File: config.mk
export PLATFORM = asap7
export DESIGN_NAME = osc_voice_scheduler
export DESIGN_NICKNAME = d
export VERILOG_FILES = /design/src/rtl/synth_sched_pkg.sv /design/src/rtl/osc_voice_scheduler_tick_detect.sv /design/src/rtl/osc_voice_scheduler.sv
export SDC_FILE = /design/constraint.sdc
export NUM_CORES = 1
export LEC_CHECK = 0
export BUFFER_PORTS_ARGS = -buffer_cell BUFx2_ASAP7_75t_R
export CAP_MARGIN = 10
export CORE_UTILIZATION = 55
export CORNER = WC
export DETAILED_ROUTE_END_ITERATION = 6
export GPL_TIMING_DRIVEN = 0
export PLACE_DENSITY = 0.79
export SETUP_SLACK_MARGIN = 5.0
export SLEW_MARGIN = 20
export SYNTH_ARGS = -nofsm -noshare
export SYNTH_HDL_FRONTEND = slang
export SYNTH_SLANG_ARGS = --single-unit
File: constraint.sdc
# times in ps, capacitances in fF
create_clock -name Sys_clk -period 470 [get_ports Sys_clk]
set_clock_uncertainty 15 [all_clocks]
set_input_delay 94 -clock Sys_clk [delete_from_list [all_inputs] [get_ports Sys_clk]]
set_output_delay 94 -clock Sys_clk [all_outputs]
set_load 1 [all_outputs]
File: src/rtl/synth_sched_pkg.sv
// Shared types and default sizing for the oscillator voice scheduler.
package synth_sched_pkg;

  localparam int NUM_VOICES_DEF  = 8;
  localparam int VIDX_W_DEF      = 3;
  localparam int ACK_TIMEOUT_DEF = 15;
  localparam int WAIT_W          = 4;

  typedef enum logic [1:0] {
    IDLE = 2'd0,
    SCAN = 2'd1,
    REQ  = 2'd2,
    DONE = 2'd3
  } sched_state_t;

endpackage

File: src/rtl/osc_voice_scheduler_tick_detect.sv
// Enable-gated rising-edge detector for the synthesizer update clock; the tick is registered.
module syn_tick_detect (
  input  logic Sys_clk,
  input  logic Syn_rst,
  input  logic Syn_ce,
  input  logic Syn_clk,
  output logic Tick
);

  logic prev_reg;
  logic tick_reg;

  always_ff @(posedge Sys_clk) begin
    if (Syn_rst) begin
      prev_reg <= 1'b0;
      tick_reg <= 1'b0;
    end else if (Syn_ce) begin
      prev_reg <= Syn_clk;
      tick_reg <= Syn_clk & ~prev_reg;
    end
  end

  assign Tick = tick_reg;

endmodule

File: src/rtl/osc_voice_scheduler.sv
// Sweeps the enabled voices through the shared update datapath once per Syn_clk rise.
// Optional ack timeout is enabled by defining SCHED_ACK_TIMEOUT_EN.
module osc_voice_scheduler
  import synth_sched_pkg::*;
#(
  parameter int NUM_VOICES  = NUM_VOICES_DEF,
  parameter int VIDX_W      = VIDX_W_DEF,
  parameter int ACK_TIMEOUT = ACK_TIMEOUT_DEF
) (
  input  logic                  Sys_clk,
  input  logic                  Syn_rst,
  input  logic                  Syn_ce,
  input  logic                  Syn_clk,
  input  logic [NUM_VOICES-1:0] Voice_en,
  output logic                  Upd_req,
  output logic [VIDX_W-1:0]     Upd_voice,
  input  logic                  Upd_ack,
  output logic                  Sweep_done,
  output logic                  Busy,
  output logic                  Overrun,
  input  logic                  Ovr_clr,
  output logic                  Ack_err
);

  localparam logic [VIDX_W-1:0] LAST_IDX = VIDX_W'(NUM_VOICES - 1);
  localparam logic [VIDX_W-1:0] IDX_ONE  = VIDX_W'(1);

  sched_state_t          state_reg, state_next;
  logic [VIDX_W-1:0]     idx_reg, idx_next;
  logic [NUM_VOICES-1:0] mask_reg, mask_next;
  logic                  req_reg, req_next;
  logic [VIDX_W-1:0]     voice_reg, voice_next;
  logic                  done_reg, done_next;
  logic                  busy_reg, busy_next;
  logic                  overrun_reg, overrun_next;
  logic                  advance;
  logic                  tick;

`ifdef SCHED_ACK_TIMEOUT_EN
  localparam logic [WAIT_W-1:0] WAIT_LIMIT = WAIT_W'(ACK_TIMEOUT - 1);
  localparam logic [WAIT_W-1:0] WAIT_ONE   = WAIT_W'(1);
  logic [WAIT_W-1:0] wait_reg, wait_next;
  logic              ack_err_reg, ack_err_next;
`else
  logic unused_timeout;
  assign unused_timeout = (ACK_TIMEOUT != 0);
`endif

  syn_tick_detect u_tick_detect (
    .Sys_clk (Sys_clk),
    .Syn_rst (Syn_rst),
    .Syn_ce  (Syn_ce),
    .Syn_clk (Syn_clk),
    .Tick    (tick)
  );

  always_comb begin
    state_next   = state_reg;
    idx_next     = idx_reg;
    mask_next    = mask_reg;
    req_next     = req_reg;
    voice_next   = voice_reg;
    done_next    = 1'b0;
    overrun_next = overrun_reg;
    advance      = 1'b0;
`ifdef SCHED_ACK_TIMEOUT_EN
    wait_next    = wait_reg;
    ack_err_next = ack_err_reg;
    if (Ovr_clr) ack_err_next = 1'b0;
`endif
    // Clear first so a coincident set wins.
    if (Ovr_clr) overrun_next = 1'b0;
    if (tick && state_reg != IDLE) overrun_next = 1'b1;

    case (state_reg)
      IDLE: begin
        if (tick) begin
          mask_next  = Voice_en;
          idx_next   = '0;
          state_next = SCAN;
        end
      end
      SCAN: begin
        if (mask_reg[idx_reg]) begin
          state_next = REQ;
          req_next   = 1'b1;
          voice_next = idx_reg;
`ifdef SCHED_ACK_TIMEOUT_EN
          wait_next  = '0;
`endif
        end else if (idx_reg == LAST_IDX) begin
          state_next = DONE;
          done_next  = 1'b1;
        end else begin
          idx_next = idx_reg + IDX_ONE;
        end
      end
      REQ: begin
        advance = Upd_ack;
`ifdef SCHED_ACK_TIMEOUT_EN
        if (!Upd_ack) begin
          if (wait_reg == WAIT_LIMIT) begin
            advance      = 1'b1;
            ack_err_next = 1'b1;
          end else begin
            wait_next = wait_reg + WAIT_ONE;
          end
        end
`endif
        if (advance) begin
          req_next = 1'b0;
          if (idx_reg == LAST_IDX) begin
            state_next = DONE;
            done_next  = 1'b1;
          end else begin
            idx_next   = idx_reg + IDX_ONE;
            state_next = SCAN;
          end
        end
      end
      default: begin
        state_next = IDLE;
      end
    endcase

    busy_next = (state_next != IDLE);
  end

  always_ff @(posedge Sys_clk) begin
    if (Syn_rst) begin
      state_reg   <= IDLE;
      idx_reg     <= '0;
      mask_reg    <= '0;
      req_reg     <= 1'b0;
      voice_reg   <= '0;
      done_reg    <= 1'b0;
      busy_reg    <= 1'b0;
      overrun_reg <= 1'b0;
`ifdef SCHED_ACK_TIMEOUT_EN
      wait_reg    <= '0;
      ack_err_reg <= 1'b0;
`endif
    end else if (Syn_ce) begin
      state_reg   <= state_next;
      idx_reg     <= idx_next;
      mask_reg    <= mask_next;
      req_reg     <= req_next;
      voice_reg   <= voice_next;
      done_reg    <= done_next;
      busy_reg    <= busy_next;
      overrun_reg <= overrun_next;
`ifdef SCHED_ACK_TIMEOUT_EN
      wait_reg    <= wait_next;
      ack_err_reg <= ack_err_next;
`endif
    end
  end

  assign Upd_req    = req_reg;
  assign Upd_voice  = voice_reg;
  assign Sweep_done = done_reg;
  assign Busy       = busy_reg;
  assign Overrun    = overrun_reg;
`ifdef SCHED_ACK_TIMEOUT_EN
  assign Ack_err    = ack_err_reg;
`else
  assign Ack_err    = 1'b0;
`endif

endmodule

======== Word level (Yosys, flattened, before mapping) ========
Cells that the tools add are included.
Widths: inputs -> output; s select.
word-level totals
  bits in registers ....................... 22
  output and inout port bits .............. 8
operators by class
  add/sub/neg operators ................... 1
  magnitude comparators ................... 1
  equal/unequal tests ..................... 7
  mux-type cells .......................... 22
  bitwise logic cells ..................... 2
  reduce and logical (&&, ||, !) cells .... 12
operators by type and width
  kind                 number
  $mux 3               4
  $mux 2               5
  $pmux 3 s3           1
  $mux 1               8
  $reduce_bool 2->1    4
  $ne 2x2->1 const B   3
  $pmux 2 s3           1
  $reduce_and 3->1     2
  $reduce_and 5->1     1
  $lt 3x4->1 const B   1
  $pmux 1 s2           2
  $reduce_and 4->1     1
  $add 3x1->3 const B  1
  $bmux 1 s3           1
  $eq 3x3->1 const B   1
  $reduce_bool 3->1    1
  $eq 2x1->1 const B   1
  $eq 2x2->1 const B   1
  $logic_not 2->1      1
  $ne 2x1->1 const B   1
  $reduce_and 2->1     1
  $and 1x1->1          1
  $logic_and 1x1->1    1
  $not 1->1            1

======== Depth between registers and ports, before layout ========
Gate-level depths: netlist of run 1.
  depth in word-level cells ............... 5
  depth in mapped cells ................... 9

======== Hierarchy ========
Synthesis of run 1 repeated with hierarchy kept, for this count alone.
unflattened totals
  cell total of the unflattened synthesis .. 155
  area, all modules ....................... 18.648 µm²
modules (own cells, without submodules)
  module               times used  cells each  area an instance (µm²)  sequential area each (µm²)
  osc_voice_scheduler  1           145         17.423                  5.832
  syn_tick_detect      1           10          1.225                   0.583

======== Least setup slack after synthesis of run 1 ========
OpenSTA, ideal clock, no wires.
  path kind ............................... reg2reg
  start point ............................. register idx_reg[1]
  end point ............................... register idx_reg[0]
  library setup time ...................... 26.8 ps
  arrival time ............................ 384.0 ps
  data required time ...................... 428.2 ps
  setup slack ............................. 44.2 ps
  stages on the path, launching flop included .. 10
  clock period less this slack ............ 425.8 ps
  cells stage by stage .................... DFFHQNx1 BUFx6f AND2x2 AO21x1 OA22x2 AO21x1 BUFx6f NAND2x1 OA211x2 BUFx6f
between the ends
  cells in the longest elaborated chain, start to end .. 4
  elaborated cells between the ends (all ways) .. 9
  those cells by class .................... eq/ne (2); mux (6); reduce/logical (1)
ends and longest elaborated chain
  item                                                      line                                                                              source
  start, declared                                           osc_voice_scheduler.sv:29                                                         logic [VIDX_W-1:0] idx_reg, idx_next;
  start signal, assigned                                    osc_voice_scheduler.sv:145                                                        idx_reg <= idx_next;
  $bmux 1 s3 or $eq 3x3->1 (tied branches)                  osc_voice_scheduler.sv:84, osc_voice_scheduler.sv:91, osc_voice_scheduler.sv:112
  $mux 1 (not written as such) or $mux 3 (tied branches)    n/a
  $ne 2x2->1 (no line) (tied with other cells)              n/a
  $reduce_and 5->1 (no line) or $pmux 3 s3 (tied branches)  n/a
Several ways; a longest one is shown, not always the timed one. The select of a mux whose other input is x is not followed.
A chain may end at the register's enable or synchronous reset.

======== Worst setup path in the final report of run 1 ========
  start point ............................. register idx_reg[0]
  end point ............................... register idx_reg[0]
between the ends
  cells in the longest elaborated chain, start to end .. 4
  elaborated cells between the ends (all ways) .. 10
  those cells by class .................... add/sub (1); eq/ne (2); mux (6); reduce/logical (1)
ends and longest elaborated chain
  item                                            line                                                                              source
  $add 3x1->3 (tied with other cells)             osc_voice_scheduler.sv:95, osc_voice_scheduler.sv:116
  $mux 3 or $mux 1 (tied branches)                osc_voice_scheduler.sv:91, osc_voice_scheduler.sv:112, osc_voice_scheduler.sv:84
  $mux 3 (tied with other cells)                  osc_voice_scheduler.sv:110                                                        if (advance) begin
  $pmux 3 s3 or $reduce_and 5->1 (tied branches)  n/a
Several ways; a longest one is shown, not always the timed one. The select of a mux whose other input is x is not followed.

==> results.sh, run 1 <==
export IMPL_setup_tns_ps=0
export IMPL_yosys_area_top_type="DFFHQNx1"
export IMPL_internal_power_w=0.0000584
export IMPL_synth_most_common_cell="DFFHQNx1"
export IMPL_drc=0
export IMPL_syn_inst=143
export IMPL_clkSinkCount=22
export IMPL_port_buffers=20
export IMPL_overflow=0
export IMPL_cts_buffers=3
export IMPL_criticalPathCategory="flop to flop"
export IMPL_setup_viol=0
export IMPL_ys_async_sr_fraction=0
export IMPL_ys_flop_type="DFFHQNx1"
export IMPL_arrival_ps=487
export IMPL_dp_cells=203
export IMPL_drive_gt1_frac=0.494
export IMPL_required_ps=514
export IMPL_drtIter0Drc=47
export IMPL_rows=20
export IMPL_worstPathMaxFanout=9
export IMPL_synth_area_um2=17.8
export IMPL_min_period_ps=443
export IMPL_yosys_area_share_simple=0.219
export IMPL_rsz0062_at_grt="no"
export IMPL_h_tree_depth=1
export IMPL_yosys_top_cells_count="DFFHQNx1 (22), BUFx2 (17), NAND2x1 (17)"
export IMPL_synthesis_nets=157
export IMPL_maxSlewHeadroom=0.739
export IMPL_synth_seq_area_share=0.361
export IMPL_maxCapViolCount=0
export IMPL_tightestPinTransition_ps=83.4
export IMPL_hold_class="input pin to flop"
export IMPL_initial_core_util=0.587
export IMPL_ys_warnings_count=1
export IMPL_synth_seq_cells=22
export IMPL_cellPowerDensity_nw_per_um2=3830
export IMPL_grt_pass1_wl_um=494
export IMPL_p_clk_frac=0.222
export IMPL_irDropWorstVdd_v=0.00213
export IMPL_clk_latency_ps=69
export IMPL_status="finished, final reports clean"
export IMPL_dp_hpwl_um=223
export IMPL_fmax_mhz=2260
export IMPL_core_um2=30.3
export IMPL_synth_xor_area_share=0.00902
export IMPL_instances_no_fill=206
export IMPL_seqPwrFrac=0.587
export IMPL_largest_reg_flops=8
export IMPL_syn_to_final_growth_pct=16.0
export IMPL_n_antenna_cell=0
export IMPL_synth_area_leaders="DFFHQNx1 (36%), OA211x2 (8.5%), NAND2x1 (8.4%)"
export IMPL_grtUsageTotal=0.0635
export IMPL_start_kind="flop"
export IMPL_synth_compound_area_share=0.267
export IMPL_io_pins=22
export IMPL_wl_per_cell_um=1.37
export IMPL_die_h_um=7.69
export IMPL_drt_total_wl_um=283
export IMPL_swShare=0.258
export IMPL_synth_top_area_share=0.361
export IMPL_final_hold_viol_count=0
export IMPL_yosysUniqueCellTypes=24
export IMPL_ctsResizeCount=0
export IMPL_syn_area_per_cell_um2=0.124
export IMPL_viasPerCell=5.89
export IMPL_postCtsHoldBufs=0
export IMPL_die_area_um2=59.1
export IMPL_path_clk_slew_ps=55
export IMPL_synthAdderAreaFrac=0
export IMPL_finalCritPeriodShare=0.943
export IMPL_nets=182
export IMPL_grt_max_degree=12
export IMPL_first_global_vias=1225
export IMPL_maxSlewViolCount=0
export IMPL_num_vias=1213
export IMPL_cts_root_buf="BUFx2"
export IMPL_nFillCells=169
export IMPL_p_leak_nw=280
export IMPL_first_pass_iters=2
export IMPL_ant_nets=0
export IMPL_cts_buffer_depth=2
export IMPL_total_power_w=0.0000791
export IMPL_p_sw_w=0.0000204
export IMPL_die_w_um=7.69
export IMPL_combPwrFrac=0.190
export IMPL_gp_congestion=0.473
export IMPL_synth_comb_area_leader="compound AO/OA/AOI/OAI gates"
export IMPL_crit_path_end_kind="flop"
export IMPL_cts_setup_buffers=0
export IMPL_cts_tree="built"
## kinds of logic after synthesis
group,count (synthesis)
buf+inv,36
simple gates,44
flops,22
other cells,1
xor+xnor,1
compound gates,39
## power by group through the flow
stage	logic (W)	clock network, W	registers (W)
after global routing	0.0000158	0.0000190	0.0000466
after CTS	0.0000150	0.0000179	0.0000465
after floorplan	0.0000119	0	0.0000483
final	0.0000151	0.0000176	0.0000465
after detailed placement	0.0000150	0	0.0000484
after global placement	0.0000147	0	0.0000484
## per-stage QoR
| step | hold WS (ps) | util | setup WS, ps | cell area, µm² |
|---|---|---|---|---|
| global placement | 81.8 | 0.673 | 24.1 | 20.4 |
| CTS | 39.0 | 0.680 | 28.0 | 20.6 |
| global route | 35.3 | 0.680 | 12.6 | 20.6 |
| floorplan | 79.5 | - | 44.2 | 17.8 |
| finish | 39.6 | 0.680 | 26.6 | 20.6 |
| detailed placement | 85.2 | 0.673 | 21.2 | 20.4 |
## layout by cell type, fill, tap and decap left out
cell type,n
AND2x2,9
AND3x1,4
AO21x1,8
AOI211x1,5
AOI21x1,1
AOI221x1,1
BUFx2,40
BUFx6f,4
DFFHQNx1,22
INVx1,14
INVx4,1
NAND2x1,17
NOR2x1,2
OA211x2,13
OA21x2,6
OA22x2,2
OA33x2,1
OAI22x1,2
OR2x2,5
OR3x1,5
OR4x1,1
OR5x1,1
TIELOx1,1
XNOR2x2,1
## path summary, 6_finish.rpt
check	endpoint	slack, ps	from	depth (start not counted)
hold / removal	Overrun	40	Ovr_clr	3
setup / recovery	idx_reg[0]	27	idx_reg[0]	9
setup reg to reg	idx_reg[0]	27	idx_reg[0]	9
hold reg to reg	Upd_voice[0]	84	Upd_voice[0]	2
## layer usage
layer | wire length (µm) | track usage | vias up
M5 | 10 | 0.0231 | 0
M7 | 0 | 0 | -
M3 | 140 | 0.128 | 45
M2 | 110 | 0.132 | 637
M1 | - | - | 517
M6 | 0 | 0 | 0
M4 | 22 | 0.0261 | 14
## area by class of cell
cell class,count,area (µm²),share of cell area
multi-input combinational,84,8.81,0.427
timing repair buffer,20,1.46,0.0707
tap,40,1.17,0.0565
clock buffer,3,0.219,0.0106
tie,1,0.0437,0.00212
sequential,22,6.42,0.311
buffer,21,1.82,0.0883
inverter,15,0.700,0.0339
## worst max-delay path: stages (launching register included)
cell and delay, ps:
DFFHQNx1 91, BUFx6f 38, INVx1 29, NAND2x1 18, OA33x2 61, AO21x1 38, BUFx6f 32, NAND2x1 34
OA211x2 50, BUFx6f 23
Note: power is estimated with default switching activity, not from simulation.
==> run 2: changes to the inputs <==
--- a/config.mk
+++ b/config.mk
@@ -9,6 +9,7 @@
 export CAP_MARGIN = 10
 export CORE_UTILIZATION = 55
 export CORNER = WC
+export CTS_BUF_LIST = BUFx4_ASAP7_75t_R BUFx8_ASAP7_75t_R
 export DETAILED_ROUTE_END_ITERATION = 6
 export GPL_TIMING_DRIVEN = 0
 export PLACE_DENSITY = 0.79
==> run 2 against run 1 <==
Against the previous run:
- flip-flop and latch count is the same
- sequential share of layout area shrank 0.13 points
- hold slack gained 0.35 ps
- non-clock buffer count is the same
- critical path depth is the same
- largest cell class unchanged
- highest routed layer unchanged
==> results.sh, run 2 (synthesized netlist as in run 1, its figures left out) <==
export IMPL_status="finished, final reports clean"
export IMPL_min_period_ps=437
export IMPL_drt_total_wl_um=283
export IMPL_p_leak_nw=282
export IMPL_drt_m2_wl_um=111
export IMPL_nets=182
export IMPL_start_kind="flop"
export IMPL_dr_wl_m3_um=139
export IMPL_stdcell_area_um2=20.7
export IMPL_r2r_cells=9
export IMPL_n_antenna_cell=0
export IMPL_final_cell_mix="BUFx2 (37), DFFHQNx1 (22), NAND2x1 (17)"
export IMPL_setup_tns_ps=0
export IMPL_required_ps=517
export IMPL_port_buffers=20
export IMPL_drtIter0Drc=47
export IMPL_mostFrequentLayoutCell="BUFx2"
export IMPL_first_pass_iters=2
export IMPL_clk_latency_ps=75
export IMPL_initial_core_util=0.587
export IMPL_path_clk_slew_ps=34
export IMPL_first_global_vias=1225
export IMPL_holdPathStages=3
export IMPL_cts_buffer_depth=2
export IMPL_crit_path_end_kind="flop"
export IMPL_placed_area_um2=20.4
export IMPL_cts_root_buf="BUFx4"
export IMPL_cts_buffers=3
export IMPL_dp_hpwl_um=223
export IMPL_syn_to_final_growth_pct=16.5
export IMPL_ant_nets=0
export IMPL_overflow=0
export IMPL_maxCapViolCount=0
export IMPL_wl_per_cell_um=1.37
export IMPL_cts_tree="built"
export IMPL_rows=20
export IMPL_postCtsHoldBufs=0
export IMPL_viasPerCell=5.89
export IMPL_criticalPathCategory="flop to flop"
export IMPL_ctsResizeCount=0
export IMPL_final_hold_viol_count=0
export IMPL_gp_congestion=0.473
export IMPL_worstPathMaxFanout=9
export IMPL_cellPowerDensity_nw_per_um2=4010
export IMPL_die_area_um2=59.1
export IMPL_drive_gt1_frac=0.494
export IMPL_die_h_um=7.69
export IMPL_hold_class="input pin to flop"
export IMPL_grt_pass1_wl_um=494
export IMPL_grtUsageTotal=0.0635
export IMPL_fmax_mhz=2290
export IMPL_finalCritPeriodShare=0.931
export IMPL_rsz0062_at_grt="no"
export IMPL_h_tree_depth=1
export IMPL_irDropWorstVdd_v=0.00235
export IMPL_drc=0
export IMPL_die_w_um=7.69
export IMPL_m4_length_um=21
export IMPL_setup_viol=0
export IMPL_maxSlewViolCount=0
export IMPL_arrival_ps=485
export IMPL_cts_setup_buffers=0
export IMPL_num_vias=1213
export IMPL_maxSlewHeadroom=0.739
export IMPL_grt_max_degree=12
export IMPL_clkSinkCount=22
export IMPL_io_pins=22
export IMPL_largest_reg_flops=8
export IMPL_tightestPinTransition_ps=83.4
export IMPL_core_um2=30.3
## run 2: cell types whose count changed in the layout (fill, tap and decap cells not counted)
| cell | previous run | this run |
|---|---|---|
| BUFx4 | 0 | 3 |
| BUFx2 | 40 | 37 |
## run 2: critical path, stage by stage, from the launching register on
cell,delay (ps)
DFFHQNx1,85
BUFx6f,38
INVx1,28
NAND2x1,18
OA33x2,61
AO21x1,38
BUFx6f,32
NAND2x1,34
OA211x2,50
BUFx6f,23
## run 2: layout make-up
type / count / area [µm²]
sequential: 22 / 6.42
buffer: 21 / 1.82
multi-input combinational: 84 / 8.81
inverter: 15 / 0.700
timing repair buffer: 20 / 1.46
clock buffer: 3 / 0.306
tie: 1 / 0.0437
fill: 167 / 9.61
tap: 40 / 1.17
## run 2: metal layers
metal | global-route usage | vias to the layer above | part of all wire
M7 | 0 | - | 0
M6 | 0 | 0 | 0
M5 | 0.0231 | 0 | 0.035
M4 | 0.0261 | 14 | 0.074
M3 | 0.128 | 44 | 0.49
M2 | 0.132 | 638 | 0.39
M1 | - | 517 | -
## run 2: path summary, 6_finish.rpt
path / start / endpoint / slack, ps
worst max-delay path: idx_reg[0] / idx_reg[0] / 33
worst min-delay path: Ovr_clr / Overrun / 40
worst max register to register: idx_reg[0] / idx_reg[0] / 33
worst min register to register: Upd_voice[0] / Upd_voice[0] / 85
## run 2: power by group
part | switching [W] | leakage (nW) | internal (W) | total (W)
combinational | 0.00000693 | 220 | 0.00000789 | 0.0000150
clock | 0.0000124 | 4.95 | 0.00000907 | 0.0000215
sequential | 0.00000105 | 56.9 | 0.0000455 | 0.0000466
## run 2: metrics by stage
step / util / hold slack, ps / std cells / power (W) / setup WS [ps]
global route: 0.683 / 38.5 / 206 / 0.0000854 / 17.0
global placement: 0.673 / 81.8 / 203 / 0.0000631 / 24.1
detailed placement: 0.673 / 85.2 / 203 / 0.0000634 / 21.2
CTS: 0.683 / 39.7 / 206 / 0.0000834 / 32.2
floorplan: - / 79.5 / 143 / 0.0000602 / 44.2
finish: 0.683 / 39.9 / 206 / 0.0000831 / 32.5
==> run 3: changes to the inputs <==
--- a/config.mk
+++ b/config.mk
@@ -13,6 +13,7 @@
 export DETAILED_ROUTE_END_ITERATION = 6
 export GPL_TIMING_DRIVEN = 0
 export PLACE_DENSITY = 0.79
+export REMOVE_ABC_BUFFERS = 1
 export SETUP_SLACK_MARGIN = 5.0
 export SLEW_MARGIN = 20
 export SYNTH_ARGS = -nofsm -noshare
==> run 3 against run 2 <==
Against the previous run:
- setup slack got worse by 16 ps
- combinational power decreased by 15%
- total power is 5.2% higher
- flip-flop and latch count stayed put
- critical path depth fell by 3
- wire length is 3.5% lower
- highest routed layer unchanged
==> results.sh, run 3 (synthesized netlist as in run 1, its figures left out) <==
export IMPL_drc=0
export IMPL_cts_buffer_depth=2
export IMPL_cellPowerDensity_nw_per_um2=4550
export IMPL_rr_startpoint="idx_reg[1]"
export IMPL_start_kind="flop"
export IMPL_maxCapViolCount=0
export IMPL_drtIter0Drc=55
export IMPL_core_um2=30.3
export IMPL_viasPerCell=6.33
export IMPL_die_w_um=7.69
export IMPL_holdWs_ps=38.8
export IMPL_cts_tree="built"
export IMPL_largest_reg_flops=8
export IMPL_status="finished, final reports clean"
export IMPL_drt_total_wl_um=273
export IMPL_finalCritPeriodShare=0.966
export IMPL_irDropWorstVdd_v=0.00285
export IMPL_required_ps=517
export IMPL_grt_max_degree=17
export IMPL_tightestPinTransition_ps=196
export IMPL_criticalPathCategory="flop to flop"
export IMPL_maxSlewViolCount=0
export IMPL_r2r_cells=6
export IMPL_rsz0062_at_grt="no"
export IMPL_dp_cells=182
export IMPL_first_global_vias=1182
export IMPL_reg2reg_to="idx_reg[0]"
export IMPL_overflow=0
export IMPL_port_buffers=20
export IMPL_crit_path_end_kind="flop"
export IMPL_ant_nets=0
export IMPL_clkSinkCount=22
export IMPL_p_leak_nw=241
export IMPL_initial_core_util=0.587
export IMPL_nets=163
export IMPL_wl_per_cell_um=1.45
export IMPL_setup_tns_ps=0
export IMPL_min_period_ps=454
export IMPL_first_pass_iters=3
export IMPL_arrival_ps=500
export IMPL_hold_class="input pin to flop"
export IMPL_dp_hpwl_um=202
export IMPL_mostFrequentLayoutCell="BUFx2"
export IMPL_num_vias=1190
export IMPL_path_clk_slew_ps=37
export IMPL_n_antenna_cell=0
export IMPL_clk_latency_ps=75
export IMPL_cts_root_buf="BUFx4"
export IMPL_h_tree_depth=1
export IMPL_crit_path_start="idx_reg[1]"
export IMPL_maxSlewHeadroom=0.388
export IMPL_syn_to_final_growth_pct=8.19
export IMPL_rrSetupSlack_ps=16
export IMPL_die_h_um=7.69
export IMPL_worstSetupEndpoint="idx_reg[0]"
export IMPL_io_pins=22
export IMPL_setup_viol=0
export IMPL_gp_congestion=0.466
export IMPL_grt_pass1_wl_um=473
export IMPL_rows=20
export IMPL_fin_util=0.635
export IMPL_die_area_um2=59.1
export IMPL_grtUsageTotal=0.0608
export IMPL_cts_buffers=3
export IMPL_fmax_mhz=2200
export IMPL_worstPathMaxFanout=9
export IMPL_final_cell_mix="BUFx2 (22), DFFHQNx1 (20), NAND2x1 (17)"
export IMPL_drive_gt1_frac=0.446
export IMPL_final_hold_viol_count=0
export IMPL_instances_no_fill=188
==> run 3: cell count changes in the layout (fill, tap and decap cells not counted) <==
cell and delta:
BUFx2 -15, BUFx6f -4, BUFx8 +1, DFFHQNx1 -2
DFFHQNx2 +2
==> run 3: power breakdown <==
group	switching [W]	total [W]	internal [W]
Sequential	0.00000158	0.0000472	0.0000455
Combinational	0.00000598	0.0000127	0.00000652
Clock	0.0000131	0.0000277	0.0000146
==> run 3: repair_timing <==
| action | in CTS | in global routing |
|---|---|---|
| gates cloned | 0 | 0 |
| hold buffers | 0 | 0 |
| setup buffers | 0 | 2 |
| endpoints found under the setup margin | 1 | 4 |
| resized for setup | 1 | 1 |
==> run 3: per-layer routing <==
layer  routed length, µm  up-vias  track usage  part of all wire
M4                    24       15       0.0205             0.088
M6                     0        0            0                 0
M2                   101      634        0.130              0.37
M7                     0        -            0                 0
M5                    11        0       0.0231             0.040
M1                     -      480            -                 -
M3                   135       61        0.123              0.49
==> run 3: worst min path at each step <==
stage            start       to  cells past startpoint
2_1_floorplan  Syn_rst  Overrun                      1
3_3_place_gp   Overrun  Overrun                      2
3_5_place_dp   Overrun  Overrun                      2
4_1_cts        Ovr_clr  Overrun                      3
5_1_grt        Ovr_clr  Overrun                      3
6_report       Ovr_clr  Overrun                      3
==> run 3: per-stage QoR <==
| stage | total power [W] | cell area, µm² | worst slack [ps] |
|---|---|---|---|
| CTS | 0.0000875 | 19.1 | 9.03 |
| global route | 0.0000899 | 19.2 | 6.92 |
| global placement | 0.0000610 | 18.6 | 6.99 |
| detailed placement | 0.0000613 | 18.6 | 1.50 |
| floorplan | 0.0000579 | 16.0 | 36.3 |
| finish | 0.0000875 | 19.2 | 16.1 |
==> run 3: layout make-up <==
cell class	count	area [µm²]
Timing Repair Buffer	22	1.60
Multi-Input combinational cell	84	8.81
Tap cell	40	1.17
Fill cell	184	11.1
Clock buffer	4	0.481
Tie cell	1	0.0437
Sequential cell	22	6.44
Inverter	15	0.700
==> run 3: critical path: stages, from the launching register on <==
cell and delay, ps:
DFFHQNx2 129, AND2x2 50, AO21x1 32, OA22x2 43
AO21x1 65, NAND2x1 54, OA211x2 50
